<file path="src/rtl/mealy_seq_detector.sv">
// mealy_seq_detector: zero-latency Mealy recogniser for a programmable LEN-symbol pattern
// Ports: clock/reset_ (async, active low); x/dav symbol stream; overlap mode;
//        clear sync flush; z same-cycle match flag; count saturating matches;
//        fill number of valid history symbols.
// Optional: define SEQ_DETECT_TIMEOUT_EN to abandon partial patterns after TIMEOUT idle cycles.
module mealy_seq_detector #(
    parameter int W = 2,
    parameter int LEN = 3,
    parameter logic [LEN*W-1:0] PATTERN = {2'd1, 2'd2, 2'd3},
    parameter int CW = 8,
    parameter int TIMEOUT = 15
) (
    input  logic                    clock,
    input  logic                    reset_,
    input  logic [W-1:0]            x,
    input  logic                    dav,
    input  logic                    overlap,
    input  logic                    clear,
    output logic                    z,
    output logic [CW-1:0]           count,
    output logic [$clog2(LEN)-1:0]  fill
);
    localparam int FW = $clog2(LEN);
    localparam int HW = (LEN - 1) * W;
    localparam logic [FW-1:0] FULL = FW'(LEN - 1);

    if (LEN < 2 || TIMEOUT < 1 || TIMEOUT > 255) begin : g_bad_param
        $error("mealy_seq_detector: LEN must be >= 2 and TIMEOUT in 1..255");
    end

    logic [HW-1:0]   hist, hist_n;
    logic [FW-1:0]   fill_n;
    logic [CW-1:0]   count_n, count_inc;
    logic [HW+W-1:0] cat;
`ifdef SEQ_DETECT_TIMEOUT_EN
    logic [7:0]      idle, idle_n;
    logic            expire;
`endif

    always_ff @(posedge clock or negedge reset_) begin
        if (!reset_) begin
            hist  <= '0;
            fill  <= '0;
            count <= '0;
`ifdef SEQ_DETECT_TIMEOUT_EN
            idle  <= '0;
`endif
        end else begin
            hist  <= hist_n;
            fill  <= fill_n;
            count <= count_n;
`ifdef SEQ_DETECT_TIMEOUT_EN
            idle  <= idle_n;
`endif
        end
    end

    always_comb begin
        cat       = {hist, x};
        count_inc = &count ? count : count + 1'b1;
        hist_n    = hist;
        fill_n    = fill;
        count_n   = count;
`ifdef SEQ_DETECT_TIMEOUT_EN
        // Flush lands on the edge that would make the idle count reach TIMEOUT.
        expire    = !dav && !clear && idle == 8'(TIMEOUT - 1);
        idle_n    = (dav || clear || expire) ? 8'd0 : idle + 8'd1;
`endif
        if (clear) begin
            hist_n  = '0;
            fill_n  = '0;
            count_n = '0;
        end else if (dav && z) begin
            hist_n  = overlap ? cat[HW-1:0] : '0;
            fill_n  = overlap ? FULL : '0;
            count_n = count_inc;
        end else if (dav) begin
            hist_n  = cat[HW-1:0];
            fill_n  = fill == FULL ? FULL : fill + 1'b1;
        end
`ifdef SEQ_DETECT_TIMEOUT_EN
        else if (expire) begin
            hist_n  = '0;
            fill_n  = '0;
        end
`endif
    end

    always_comb z = dav && !clear && fill == FULL && {hist, x} == PATTERN;
endmodule

</file>
<file path="config.mk">
export PLATFORM = asap7
export DESIGN_NAME = mealy_seq_detector
export DESIGN_NICKNAME = d
export VERILOG_FILES = /design/src/rtl/mealy_seq_detector.sv
export SDC_FILE = /design/constraint.sdc
export NUM_CORES = 1
export LEC_CHECK = 0
export ABC_AREA = 1
export ABC_CLOCK_PERIOD_IN_PS = 180
export BUFFER_PORTS_ARGS = -buffer_cell BUFx2_ASAP7_75t_R
export CAP_MARGIN = 25
export CORE_ASPECT_RATIO = 1.1
export CORE_MARGIN = 1
export CORE_UTILIZATION = 54
export CORNER = BC
export DETAILED_ROUTE_END_ITERATION = 8
export GPL_TIMING_DRIVEN = 0
export PLACE_DENSITY = 0.77
export SLEW_MARGIN = 15
export SYNTH_ARGS = -nofsm -noshare
export SYNTH_HDL_FRONTEND = slang
export SYNTH_SLANG_ARGS = --single-unit
</file>
<file path="constraint.sdc">
# times in ps, capacitances in fF
create_clock -name clock -period 180 [get_ports clock]
set_input_delay 36 -clock clock [delete_from_list [all_inputs] [get_ports clock]]
set_output_delay 36 -clock clock [all_outputs]
set_load 0.5 [all_outputs]
</file>
==> summary.txt <==
Drt
  – # DRC: 0
  – Antenna viol nets, final: 0
  – Detailed Route WL: 271 um
  – TritonRoute pass-1 iters: 2
  – Routed wire per std cell: approximately 1.4 um
  – Vias: 1,114
  – Initial detailed-routing violation count: 42
  – Drt via density: 5.63

Place
  – Dpl cell area: about 19 um2
  – PortBufs: 16
  – GP Congestion: 0.482
  – Post-DP HPWL: 211 um

Critical path
  – Setup crit end kind: output pin
  – Crit-path max cell delay: 47 ps
  – Slowest-stage cell, CP: DFFASRHQNx1
  – Crit path DAT: 144 ps
  – CP startpoint kind: register
  – WS Path Type: reg2out
  – Data required, critical path: between 100 and 150 ps
  – CP max FO: 3
  – Crit path cell chain: INVx2, NOR2x1, NAND3x1, NOR2x2, BUFx3

Layout
  – Area delta synth->final: 27.1%
  – Design Area, Final: a little over 20 um2
  – Share of cells above drive strength 1: 33.5%
  – Multi-input gate area: roughly 9.8 um2
  – Layout fillers: 144
  – Final core utilization: 73.3%
  – Diodes inserted: 0
  – FF+latch area: between 5 and 6 um2
  – Nets: 167

STA
  – Slew margin rel.: 77.5%
  – Worst-margin pin slew: 71.9 ps
  – RSZ-0062 raised after global routing: true
  – Final WS setup: -0.186 ps
  – Period utilization: 100%
  – Slew Limit Fails: 0
  – Endpoints failing hold: 0
  – Setup-failing EPs final: 1
  – Setup_tns: -0.186 ps
  – Final Skew: 2.34 ps
  – Minimum clock period: 180 ps
  – Worst Hold Slack: a little over 7 ps
  – Max Fclk: 5550 MHz

Clocking
  – TritonCTS clock tree: built
  – Latest clock arrival within the worst-skew pair: 30 ps
  – Clock Path Buffers: 2
  – H-tree levels: 1
  – Clock Tree Root: BUFx2
  – Clock transition at path regs: approximately 18 ps
  – Num CTS Buffers: 3
  – Clock sinks: 14

Floorplanning
  – IO Pins: 18
  – FP Rows: 20
  – Core Region: approximately 28 um2
  – Die area: 55.8 um2
  – Die Y: 7.73 um
  – Die W: between 7 and 8 um
  – Initial Util: 57.7%

Global routing
  – GRT Util Overall: 6.44%
  – Pin count of the biggest net entering global routing: 15
  – First-pass GRT wire length: between 400 and 500 um
  – Vias in the first global route: roughly 1,100
  – Total grt overflow: 0

Synth
  – Synth Instances: 115
  – Sequential-to-total area share from yosys stat: 32.9%
  – Synth warn: 1
  – Mapped cell area: roughly 16 um2
  – Seq cells post-synth: 14
  – Synth cell types: 23
  – Avg Cell Area, Syn: 0.140 um2

Worst hold path
  – Worst min-delay path class: in2async

Power
  – Tot Pwr: 0.250 mW
  – P_leak: 10.7 nW
  – Maximum vdd ir drop: 0.00715 V
  – Power Density: about 12,000 mW/mm2

Status
  – Outcome: complete, but fails checks
  – Failing checks: negative setup slack

Run
  – Max-Cap Viols: 0
-- sequential cells by signal (all words and copies together), names as in the netlist --
| register | flops |
|---|---|
| hist | 4 |
| fill | 2 |
| count | 8 |
-- cell families after synthesis --
logic type                synth area share, %
xor gates and xnor gates                 1.99
DFF                                      32.9
and+or+nand+nor                          40.9
AOI/OAI and AO/OA                        16.9
buffers and inverters                    7.05
other                                   0.271
-- metal layers --
layer,vias to the layer above,track usage (%),routed length (um)
M3,40,13.6,138
M7,-,0,0
M5,0,1.23,4
M6,0,0,0
M2,625,14.4,107
M1,439,-,-
M4,10,2.07,19
-- layout by cell type, fill, tap and decap left out, types with 2 or more instances in the layout --
cell type | Yosys | layout
INVx1 | 15 | 13
DFFASRHQNx1 | 14 | 14
OA21x2 | 2 | 2
NAND2x2 | 4 | 4
INVx2 | 0 | 2
TIEHIx1 | 1 | 14
BUFx3 | 0 | 11
AND3x1 | 2 | 2
OAI21x1 | 7 | 7
NOR3x1 | 6 | 6
NAND3x1 | 7 | 6
AOI22x1 | 2 | 2
NAND3x2 | 1 | 2
AO21x1 | 4 | 4
NAND2x1 | 14 | 14
NOR2x2 | 4 | 5
AOI21x1 | 8 | 8
NOR2x1 | 15 | 14
AND2x2 | 2 | 2
XOR2x2 | 2 | 2
BUFx2 | 0 | 18
-- synth_stat cells --
library cell / n / area [um2]
AND2x2: 2 / 0.175
BUFx12f: 1 / 0.262
AND2x6: 1 / 0.175
NAND3x2: 1 / 0.292
AOI21x1: 8 / 0.933
INVx3: 1 / 0.0729
INVx1: 15 / 0.656
AO21x1: 4 / 0.350
AOI22x1: 2 / 0.292
DFFASRHQNx1: 14 / 5.31
XOR2x2: 2 / 0.321
OAI21x1: 7 / 0.816
NAND3x1: 7 / 1.12
AND3x1: 2 / 0.175
NAND2x2: 4 / 0.583
NAND2x1: 14 / 1.22
NOR2x2: 4 / 0.583
NOR2x1: 15 / 1.31
NOR3x1: 6 / 0.962
AO22x1: 1 / 0.131
INVx8: 1 / 0.146
OA21x2: 2 / 0.204
TIEHIx1: 1 / 0.0437
-- per-stage QoR --
| stage | worst slack [ps] | std cells |
|---|---|---|
| floorplan | 11.9 | 128 |
| global placement | 1.44 | 184 |
| detailed placement | -0.419 | 184 |
| CTS | -3.88 | 194 |
| global route | -4.09 | 198 |
| finish | -0.186 | 198 |
-- worst paths after layout --
| kind | slack [ps] | startpoint | depth (start not counted) | end |
|---|---|---|---|---|
| hold / removal | 7 | reset_ | 1 | fill[1] |
| max in group asynchronous | 161 | reset_ | 1 | count[4] |
| setup / recovery | -0.2 | hist[0] | 5 | z |
| min in group clock | 12 | clear | 2 | count[7] |
| setup reg to reg | 4 | fill[1] | 8 | count[4] |
| hold reg to reg | 44 | count[7] | 1 | count[7] |
-- final cells by class --
cell class              count  share of cell area (%)
clock buffers               3                    1.07
inverters                  17                    4.41
well taps                  40                    5.69
flip-flops and latches     14                    25.9
plain buffers               1                    1.28
multi-input cells          82                    48.0
repair buffers             27                    10.7
tie cells                  14                    2.99
-- power by group --
group	internal, mW	leakage [nW]	total [mW]	switching (mW)
Sequential	0.0893	1.51	0.0990	0.00973
Combinational	0.0394	9.04	0.0932	0.0538
Clock	0.0227	0.130	0.0581	0.0354
-- worst max-delay path: cells and delay by family, from the launching register on --
family | cells | cell delay, ps
flip-flops | 1 | 47
AND/OR/NAND/NOR | 3 | 40
buffers and inverters | 2 | 25
-- what timing repair did --
item                       in CTS  in global routing
hold buffers                    0                  0
resized for setup               4                  1
pin swaps                       3                  3
setup endpoints to repair       7                  7
setup buffers                   7                  4
(Power assumes the default switching activity.)
